`src/rtl/lsu_mw_if.sv`:
```
// Data-bus interface between the memory-writeback load/store unit and the
// data memory. The LSU is the master: it raises dbus_req with a stable
// address/write payload and holds it until the slave answers with dbus_ack.
interface lsu_mw_if;
  logic        dbus_req;
  logic        dbus_we;
  logic [31:0] dbus_addr;
  logic [31:0] dbus_wdata;
  logic [3:0]  dbus_wstrb;
  logic        dbus_ack;
  logic [31:0] dbus_rdata;

  modport master (
    output dbus_req, dbus_we, dbus_addr, dbus_wdata, dbus_wstrb,
    input  dbus_ack, dbus_rdata
  );

  modport slave (
    input  dbus_req, dbus_we, dbus_addr, dbus_wdata, dbus_wstrb,
    output dbus_ack, dbus_rdata
  );
endinterface

```
`src/rtl/lsu_mw.sv`:
```
// Load/store unit for the memory-writeback stage.
// Issues one req/ack data-bus transaction per legal memory instruction,
// stalls the pipeline while the transaction is open, returns extended load
// data for writeback, and flags misaligned/illegal accesses and bus timeouts.
module lsu_mw #(
  parameter int unsigned TIMEOUT = 255   // max REQ cycles without ack (1..255)
) (
  input  logic        clk,
  input  logic        rst,          // asynchronous, active-low
  input  logic [4:0]  mem_op_mw,    // [4]=load [3]=store [2:0]=funct3
  input  logic [31:0] addr_mw,
  input  logic [31:0] data_wr_mw,
  output logic        stall_mw,
  output logic [31:0] ld_data_mw,
  output logic        ld_valid_mw,
  output logic        misalign_mw,
  output logic        bus_err_mw,
  lsu_mw_if.master    bus
);

  typedef enum logic [1:0] {
    S_IDLE = 2'd0,
    S_REQ  = 2'd1,
    S_DONE = 2'd2,
    S_ERR  = 2'd3
  } state_t;

  // The counter holds the number of REQ cycles already spent without ack, so
  // the cycle that sees CNT_LAST is the TIMEOUT-th REQ cycle.
  localparam logic [7:0] CNT_LAST = 8'(TIMEOUT - 1);

  state_t      state;
  logic [7:0]  to_cnt;
  logic        is_load_q;
  logic [2:0]  funct3_q;
  logic [1:0]  offset_q;

  // Decode of the instruction currently held in the DE/MW register.
  logic        is_load;
  logic        is_store;
  logic [2:0]  funct3;
  logic        access;
  logic        bad_funct3;
  logic        misaligned;
  logic        go;
  logic [3:0]  wstrb_next;
  logic [31:0] wdata_next;
  logic [31:0] ld_ext;

  assign is_load  = mem_op_mw[4];
  assign is_store = mem_op_mw[3];
  assign funct3   = mem_op_mw[2:0];
  assign access   = is_load ^ is_store;

  // Size is funct3[1:0]; 011 and 11x have no legal meaning.
  assign bad_funct3 = (funct3 == 3'b011) || (funct3[2:1] == 2'b11);
  assign misaligned = ((funct3[1:0] == 2'b01) && addr_mw[0]) ||
                      ((funct3[1:0] == 2'b10) && (addr_mw[1:0] != 2'b00));
  assign go = access && !bad_funct3 && !misaligned;

  // Pipeline-facing combinational flags, forced low while reset is held.
  assign misalign_mw = rst && (state == S_IDLE) &&
                       ((is_load && is_store) ||
                        (access && (bad_funct3 || misaligned)));
  assign stall_mw    = rst && (((state == S_IDLE) && go) || (state == S_REQ));

  // Store lane steering: replicate the data and enable only the addressed lanes.
  always_comb begin
    // NOTE: every output of a combinational block gets a default first so no
    // path through the case leaves it unassigned (which would infer a latch).
    wstrb_next = 4'b0000;
    wdata_next = data_wr_mw;
    case (funct3[1:0])
      2'b00: begin
        wstrb_next = 4'b0001 << addr_mw[1:0];
        wdata_next = {4{data_wr_mw[7:0]}};
      end
      2'b01: begin
        wstrb_next = addr_mw[1] ? 4'b1100 : 4'b0011;
        wdata_next = {2{data_wr_mw[15:0]}};
      end
      2'b10: begin
        wstrb_next = 4'b1111;
        wdata_next = data_wr_mw;
      end
      default: begin
        wstrb_next = 4'b0000;
        wdata_next = data_wr_mw;
      end
    endcase
  end

  // Load lane selection and sign/zero extension from the captured size/offset.
  always_comb begin
    logic [7:0]  rd_byte;
    logic [15:0] rd_half;
    rd_byte = 8'h00;
    rd_half = 16'h0000;
    ld_ext  = bus.dbus_rdata;
    case (offset_q)
      2'd0:    rd_byte = bus.dbus_rdata[7:0];
      2'd1:    rd_byte = bus.dbus_rdata[15:8];
      2'd2:    rd_byte = bus.dbus_rdata[23:16];
      default: rd_byte = bus.dbus_rdata[31:24];
    endcase
    rd_half = offset_q[1] ? bus.dbus_rdata[31:16] : bus.dbus_rdata[15:0];
    case (funct3_q)
      3'b000:  ld_ext = {{24{rd_byte[7]}}, rd_byte};
      3'b001:  ld_ext = {{16{rd_half[15]}}, rd_half};
      3'b100:  ld_ext = {24'h000000, rd_byte};
      3'b101:  ld_ext = {16'h0000, rd_half};
      default: ld_ext = bus.dbus_rdata;
    endcase
  end

  // Transaction FSM with registered bus and result outputs.
  always_ff @(posedge clk or negedge rst) begin
    // NOTE: sequential state uses non-blocking assignments, and the async
    // reset clears every register here, so dbus_req drops the moment rst falls.
    if (!rst) begin
      state          <= S_IDLE;
      to_cnt         <= 8'd0;
      is_load_q      <= 1'b0;
      funct3_q       <= 3'b000;
      offset_q       <= 2'b00;
      bus.dbus_req   <= 1'b0;
      bus.dbus_we    <= 1'b0;
      bus.dbus_addr  <= 32'h0;
      bus.dbus_wdata <= 32'h0;
      bus.dbus_wstrb <= 4'b0000;
      ld_data_mw     <= 32'h0;
      ld_valid_mw    <= 1'b0;
      bus_err_mw     <= 1'b0;
    end else begin
      ld_valid_mw <= 1'b0;
      bus_err_mw  <= 1'b0;
      case (state)
        S_IDLE: begin
          if (go) begin
            state          <= S_REQ;
            to_cnt         <= 8'd0;
            is_load_q      <= is_load;
            funct3_q       <= funct3;
            offset_q       <= addr_mw[1:0];
            bus.dbus_req   <= 1'b1;
            bus.dbus_we    <= is_store;
            bus.dbus_addr  <= {addr_mw[31:2], 2'b00};
            bus.dbus_wdata <= is_store ? wdata_next : 32'h0;
            bus.dbus_wstrb <= is_store ? wstrb_next : 4'b0000;
          end
        end
        S_REQ: begin
          // An ack on the final allowed cycle still completes the access.
          if (bus.dbus_ack) begin
            state          <= S_DONE;
            bus.dbus_req   <= 1'b0;
            bus.dbus_we    <= 1'b0;
            bus.dbus_wstrb <= 4'b0000;
            if (is_load_q) begin
              ld_data_mw  <= ld_ext;
              ld_valid_mw <= 1'b1;
            end
          end else if (to_cnt == CNT_LAST) begin
            state          <= S_ERR;
            bus.dbus_req   <= 1'b0;
            bus.dbus_we    <= 1'b0;
            bus.dbus_wstrb <= 4'b0000;
            bus_err_mw     <= 1'b1;
            ld_data_mw     <= 32'h0;
          end else begin
            to_cnt <= to_cnt + 8'd1;
          end
        end
        S_DONE:  state <= S_IDLE;
        S_ERR:   state <= S_IDLE;
        default: state <= S_IDLE;
      endcase
    end
  end

endmodule

```
`src/flat_wrapper.sv`:
```
// flat-port wrapper written by rule: the top's interface ports become plain ports
module lsu_mw_flat 
#(
  parameter int unsigned TIMEOUT = 255                                         
)
  (clk, rst, mem_op_mw, addr_mw, data_wr_mw, stall_mw, ld_data_mw, ld_valid_mw, misalign_mw, bus_err_mw, bus_dbus_req, bus_dbus_we, bus_dbus_addr, bus_dbus_wdata, bus_dbus_wstrb, bus_dbus_ack, bus_dbus_rdata);
  lsu_mw_if bus_i ();
  input  logic clk;
  input  logic rst;
  input  logic [4:0] mem_op_mw;
  input  logic [31:0] addr_mw;
  input  logic [31:0] data_wr_mw;
  output logic stall_mw;
  output logic [31:0] ld_data_mw;
  output logic ld_valid_mw;
  output logic misalign_mw;
  output logic bus_err_mw;
  output wire logic [$bits(bus_i.dbus_req)-1:0] bus_dbus_req;
  output wire logic [$bits(bus_i.dbus_we)-1:0] bus_dbus_we;
  output wire logic [$bits(bus_i.dbus_addr)-1:0] bus_dbus_addr;
  output wire logic [$bits(bus_i.dbus_wdata)-1:0] bus_dbus_wdata;
  output wire logic [$bits(bus_i.dbus_wstrb)-1:0] bus_dbus_wstrb;
  input wire logic [$bits(bus_i.dbus_ack)-1:0] bus_dbus_ack;
  input wire logic [$bits(bus_i.dbus_rdata)-1:0] bus_dbus_rdata;
  assign bus_dbus_req = bus_i.dbus_req;
  assign bus_dbus_we = bus_i.dbus_we;
  assign bus_dbus_addr = bus_i.dbus_addr;
  assign bus_dbus_wdata = bus_i.dbus_wdata;
  assign bus_dbus_wstrb = bus_i.dbus_wstrb;
  assign bus_i.dbus_ack = bus_dbus_ack;
  assign bus_i.dbus_rdata = bus_dbus_rdata;
  lsu_mw #(.TIMEOUT(TIMEOUT)) u_core (.clk(clk), .rst(rst), .mem_op_mw(mem_op_mw), .addr_mw(addr_mw), .data_wr_mw(data_wr_mw), .stall_mw(stall_mw), .ld_data_mw(ld_data_mw), .ld_valid_mw(ld_valid_mw), .misalign_mw(misalign_mw), .bus_err_mw(bus_err_mw), .bus(bus_i));
endmodule
```
`config.mk`:
```
export PLATFORM = asap7
export DESIGN_NAME = lsu_mw_flat
export DESIGN_NICKNAME = d
export VERILOG_FILES = /design/src/rtl/lsu_mw_if.sv /design/src/rtl/lsu_mw.sv /design/src/flat_wrapper.sv
export SDC_FILE = /design/constraint.sdc
export NUM_CORES = 1
export LEC_CHECK = 0
export BUFFER_PORTS_ARGS = -buffer_cell BUFx2_ASAP7_75t_R
export CAP_MARGIN = 20
export CORE_MARGIN = 1
export CORE_UTILIZATION = 54
export CORNER = TC
export CTS_CLUSTER_DIAMETER = 40
export DETAILED_ROUTE_END_ITERATION = 12
export GPL_ROUTABILITY_DRIVEN = 0
export HOLD_SLACK_MARGIN = 8.0
export PLACE_DENSITY_LB_ADDON = 0.15
export SETUP_SLACK_MARGIN = 10.0
export SYNTH_ARGS = -nofsm -noshare
export SYNTH_HDL_FRONTEND = slang
export SYNTH_SLANG_ARGS = --single-unit
```
`constraint.sdc`:
```
# times in ps, capacitances in fF
create_clock -name clk -period 375 [get_ports clk]
set_input_delay 37.5 -clock clk [delete_from_list [all_inputs] [get_ports clk]]
set_output_delay 37.5 -clock clk [all_outputs]
set_load 5 [all_outputs]
```
## Word-level counts from Yosys, hierarchy flattened

Cells that the tools add are included.

- Flip-flop bits (word level): 118
- Output and inout port bits: 106

- $add $sub $neg: 1
- Eq/ne operators: 18
- Shift-type cells: 1
- Muxes and demuxes: 35
- Bitwise operators: 1
- Reduce and logical (&&, ||, !) cells: 30

Operator list:

| cell | number |
|---|---|
| $mux 32 | 4 |
| $pmux 32 s4 | 1 |
| $pmux 32 s2 | 1 |
| $mux 8 | 3 |
| $pmux 8 s3 | 1 |
| $mux 4 | 5 |
| $mux 16 | 1 |
| $pmux 8 s2 | 1 |
| $pmux 4 s3 | 1 |
| $eq 2x2->1 const B | 5 |
| $logic_and 1x1->1 | 10 |
| $mux 1 | 10 |
| $add 8x1->8 const B | 1 |
| $eq 8x8->1 const B | 1 |
| $pmux 4 s2 | 1 |
| $eq 2x1->1 const B | 3 |
| $eq 3x3->1 const B | 2 |
| $logic_not 2->1 | 3 |
| $mux 2 | 3 |
| $pmux 2 s3 | 1 |
| $reduce_and 3->1 | 2 |
| $reduce_bool 2->1 | 3 |
| $logic_or 1x1->1 | 5 |
| $ne 2x1->1 const B | 2 |
| other kinds (12) | 16 |

## Longest topological paths before layout

- Depth in word-level cells: 8
- Mapped depth: 8
- Depth with buffers taken out: 6

## Worst setup path before layout

Ideal clock, no wire load.

- Kind: flip-flop to flip-flop
- Start: reg u_core.to_cnt[4]
- End: reg u_core.ld_data_mw[0]
- Data arrival time: 290.1 ps
- Path slack: 76.3 ps
- Stages on the path, launching flop included: 7
- Path buffers: 1
- Clock period less this slack: 298.7 ps
- Path through: DFFASRHQNx1 > OR4x1 > OR5x1 > OR3x2 > AND2x4 > BUFx6f > AO22x2

- Cells in the longest elaborated chain, start to end: 3

Ends and longest elaborated chain:

| item | RTL line | text |
|---|---|---|
| start, declared | lsu_mw.sv:33 | `logic [7:0] to_cnt;` |
| start signal, assigned | lsu_mw.sv:171 | `to_cnt <= to_cnt + 8'd1;` |
| $eq 8x8->1 | lsu_mw.sv:163 | `end else if (to_cnt == CNT_LAST) begin` |
| $reduce_bool 2->1 (no line) | -- |  |
| $reduce_and 3->1 (no line) | -- |  |
| end signal, assigned | lsu_mw.sv:160 | `ld_data_mw <= ld_ext;` |
| end, declared | lsu_mw.sv:14 | `output logic [31:0] ld_data_mw,` |

No other way between the ends.
A chain may end at the register's enable or synchronous reset.

## Worst setup path in the final report

- Start: reg u_core.to_cnt[4]
- End: reg u_core.to_cnt[2]

- Cells in the longest elaborated chain, start to end: 3

Ends and longest elaborated chain:

| item | RTL line |
|---|---|
| $eq 8x8->1 | lsu_mw.sv:163 |
| $ne 2x2->1 (no line) | -- |
| $reduce_and 4->1 (no line) | -- |

No other way between the ends.

==> flow_summary_export.csv <==
group,metric,value,unit
placement,io_buffers,207,
global_route,overflow,0,
floorplanning,core-area,170.8,µm²
hold_path,min_from,"bus_dbus_rdata[16]",
timing,relSlewSlack,39.56,%
global_route,grt_pass1_wl,3.618,mm
routing,route.detailed.drc,0,
power_and_ir_drop,ir_drop,5.446,mV
synth,synth_xor_xnor_area_share,0.1703,%
power_and_ir_drop,p_int,0.001275,W
global_route,grt_pass1_vias,7544,
routing,wl_m3,1.118,mm
power_and_ir_drop,p_seq_share,30.0,%
power_and_ir_drop,p_sw_share,43.30,%
cells_and_area,layout_commonest_cell,"BUFx2",
hold_path,min_to,"u_core.ld_data_mw[16]",
synth,yosysSeqAreaShare,47.51,%
routing,drtIter0Drc,192,
worst_setup_path,worstPathCellList,"OR4x1 -> OR5x1 -> NAND2x1 -> AO32x1 -> OA211x2",
synth,synth_area_leader_cell,"DFFASRHQNx1",
timing,setup_viol,0,
synth,mappedNetlistArea,94.16,µm²
worst_setup_path,worstPathMaxFanout,13,
cells_and_area,diodes,0,
clock_network,cts_resized,0,
global_route,grt_usage,12.25,%
synth,synth.avg_cell_area,0.1359,µm²
synth,synthSimpleGateAreaFrac,14.12,%
cells_and_area,area_delta_synth_final,38.06,%
worst_setup_path,crit_required,438,ps
global_route,grt_max_degree,114,
cells_and_area,stdcell_area,130.0,µm²
placement,dp_hpwl,1.612,mm
routing,first_pass_iters,4,
synth,netlist_instances,693,
routing,top_layer,"M5",
worst_setup_path,r2r_slack,36,ps
cells_and_area,layout-drive-gt1-share,46.84,%
clock_network,postCtsHoldBufs,129,
timing,fin_setup_tns,0,ps
clock_network,htreeDepth,4,
clock_network,numCtsBuffers,17,
flow_run,maxCapViolCount,0,
worst_setup_path,r2r-end,"u_core.to_cnt[2]",
routing,routedWlPerCell,1.862,µm
worst_setup_path,setup.worst_path.class,"register to register",
timing,final_hold_viol_count,0,
floorplanning,fp-row-count,48,
clock_network,cts_buffer_depth,2,
routing,wl_m2,759,µm
floorplanning,top_level_ports,210,
worst_setup_path,reg2reg_from,"u_core.to_cnt[4]",
worst_setup_path,crit_path_max_incr_delay,82,ps
clock_network,clk_latency,83,ps
worst_setup_path,path_buf_inv,0,
synth,synth.top_cell.area_share,47.51,%
floorplanning,fp.dieH,15.20,µm
power_and_ir_drop,powerDensity,17300,mW/mm²
synth,synthFlopType,"DFFASRHQNx1",
floorplanning,die_w,15.20,µm
floorplanning,die_area,231.2,µm²
timing,finalMaxSlewViolations,0,
synth,synth.area.top_cells,"DFFASRHQNx1 (48%), AO21x1 (10%), INVx1 (6.2%), AND2x2 (5.3%), OAI21x1 (3.8%)",
placement,placed_area,115.3,µm²
worst_setup_path,reg2reg_depth,5,
power_and_ir_drop,comb_power_share,52.6,%
hold_path,hold_class,"input port to register",
timing,finalCriticalPeriod,339.1,ps
routing,wl_m4,327,µm
power_and_ir_drop,leakage,93.26,nW
routing,vias_per_cell,6.546,
timing,fin_crit_sh,90.43,%
routing,vias,8189,
synth,yosys_warnings,1,
timing,rsz0062_at_grt,"false",
synth,synth_fa_ha_area_share,0.1394,%
synth,synth-seq-cells,118,
timing,tightest_slew,193.4,ps
clock_network,path_clk_slew,15,ps
power_and_ir_drop,clockPowerShare,17.4,%
cells_and_area,fin_nets,1246,
clock_network,cts_sinks,118,
cells_and_area,final_cell_mix,"BUFx2 (342), INVx1 (134), DFFASRHQNx1 (118), TIEHIx1 (118), AO21x1 (109)",
worst_setup_path,cpLargestDelayFamily,"simple AND/OR/NAND/NOR gates",
worst_setup_path,crit_arrival,402,ps
clock_network,cts_tree,"done",
clock_network,postCtsSetupRepairBufs,0,
synth,yosysUniqueCellTypes,34,
worst_setup_path,critPathCaptureType,"register",
timing,max_freq,2949,MHz
worst_setup_path,cp-start-kind,"register",
timing,finClkSkew,5.015,ps
hold_path,whs_path_depth,5,
routing,ant_nets,0,
clock_network,clockRootBuffer,"BUFx4",
worst_setup_path,slowest_stage,"DFFASRHQNx1",
floorplanning,start_util,55.14,%
power_and_ir_drop,power.switching,0.0009738,W
routing,wl,2.329,mm
synth,async_reset_ff_share,100.0,%
outcome,status,"finished, final reports clean",
synth,synth_comb_area_leader,"compound AO/OA/AOI/OAI gates",
synth,synth_compound_area_share,27.98,%
==> worst max-delay path by stage <==
stage | to | cells after the start | slack (ps) | startpoint
final | u_core.to_cnt[2] | 5 | 36 | u_core.to_cnt[4]
after global routing | u_core.to_cnt[2] | 5 | 29 | u_core.to_cnt[4]
after CTS | u_core.to_cnt[2] | 5 | 39 | u_core.to_cnt[4]
after floorplan | u_core.ld_data_mw[0] | 6 | 76 | u_core.to_cnt[4]
after global placement | u_core.to_cnt[2] | 5 | 47 | u_core.to_cnt[4]
after detailed placement | u_core.to_cnt[2] | 5 | 43 | u_core.to_cnt[4]
==> Yosys cell counts (2+ instances only) <==
cell type / number
AND2x2: 57
AND3x1: 25
AO211x2: 2
AO21x1: 109
AO22x1: 2
AO22x2: 20
AO31x2: 5
AO32x1: 11
AOI21x1: 3
BUFx2: 41
BUFx3: 3
BUFx6f: 2
DFFASRHQNx1: 118
INVx1: 134
NAND2x1: 27
NOR2x1: 12
OA211x2: 21
OA21x2: 29
OAI21x1: 31
OAI22x1: 7
OR2x2: 12
OR3x1: 5
OR4x1: 6
==> power by group through the flow <==
stage               combinational, W  clock (W)  sequential [W]
detailed placement           0.00115          0        0.000682
CTS                          0.00118   0.000394        0.000675
global route                 0.00123   0.000407        0.000684
global placement             0.00115          0        0.000678
finish                       0.00118   0.000392        0.000675
floorplan                   0.000905          0        0.000661
==> through the flow <==
step / worst slack [ps] / std cells / total power [W] / util [%] / hold WS (ps)
global route: 28.67 / 1251 / 0.002320 / 76.13 / 8.185
detailed placement: 42.52 / 1084 / 0.001836 / 67.53 / 34.83
finish: 35.87 / 1251 / 0.002249 / 76.13 / 11.40
CTS: 38.81 / 1245 / 0.002249 / 75.87 / 8.053
floorplan: 76.34 / 811 / 0.001565 / - / 16.34
global placement: 47.47 / 1084 / 0.001826 / 67.53 / 35.11
==> worst reg2reg max path, delay by kind of cell (launching register included) <==
family             cells  stage delay [ps]
and+or+nand+nor        3              158
DFF                    1               82
AOI/OAI and AO/OA      2               79
==> metal layers <==
metal  up-vias  GRT usage (%)
M1        3058              -
M2        4372          26.55
M3         622          24.15
M4         137          5.307
M5           0          4.450
M6           0              0
M7           -              0
==> kinds of logic after synthesis <==
logic type,count (synthesis)
AO/OA/AOI/OAI,242
buffers and inverters,180
flip-flops,118
AND/OR/NAND/NOR,149
adder cells (fa/ha/maj),1
other,2
XOR/XNOR,1
==> area by class of cell <==
class                   instances  area, µm²
clock inverters                13      1.225
inverters                     134      5.861
tie cells                     120      5.249
clock buffers                  19      3.616
well taps                      96      2.799
repair buffers                358      26.58
fillers                       869      40.77
multi-input cells             393      39.93
flip-flops and latches        118      44.73
==> state kept, by name (all words and copies together) (netlist names) <==
signal,cells
u_core.bus.dbus_addr,30
u_core.ld_valid_mw,1
u_core.funct3_q,3
u_core.bus_err_mw,1
u_core.state,2
u_core.bus.dbus_we,1
u_core.to_cnt,8
u_core.ld_data_mw,32
u_core.bus.dbus_wdata,32
u_core.bus.dbus_wstrb,4
u_core.bus.dbus_req,1
u_core.is_load_q,1
u_core.offset_q,2
Note: power is estimated with default switching activity, not from simulation.
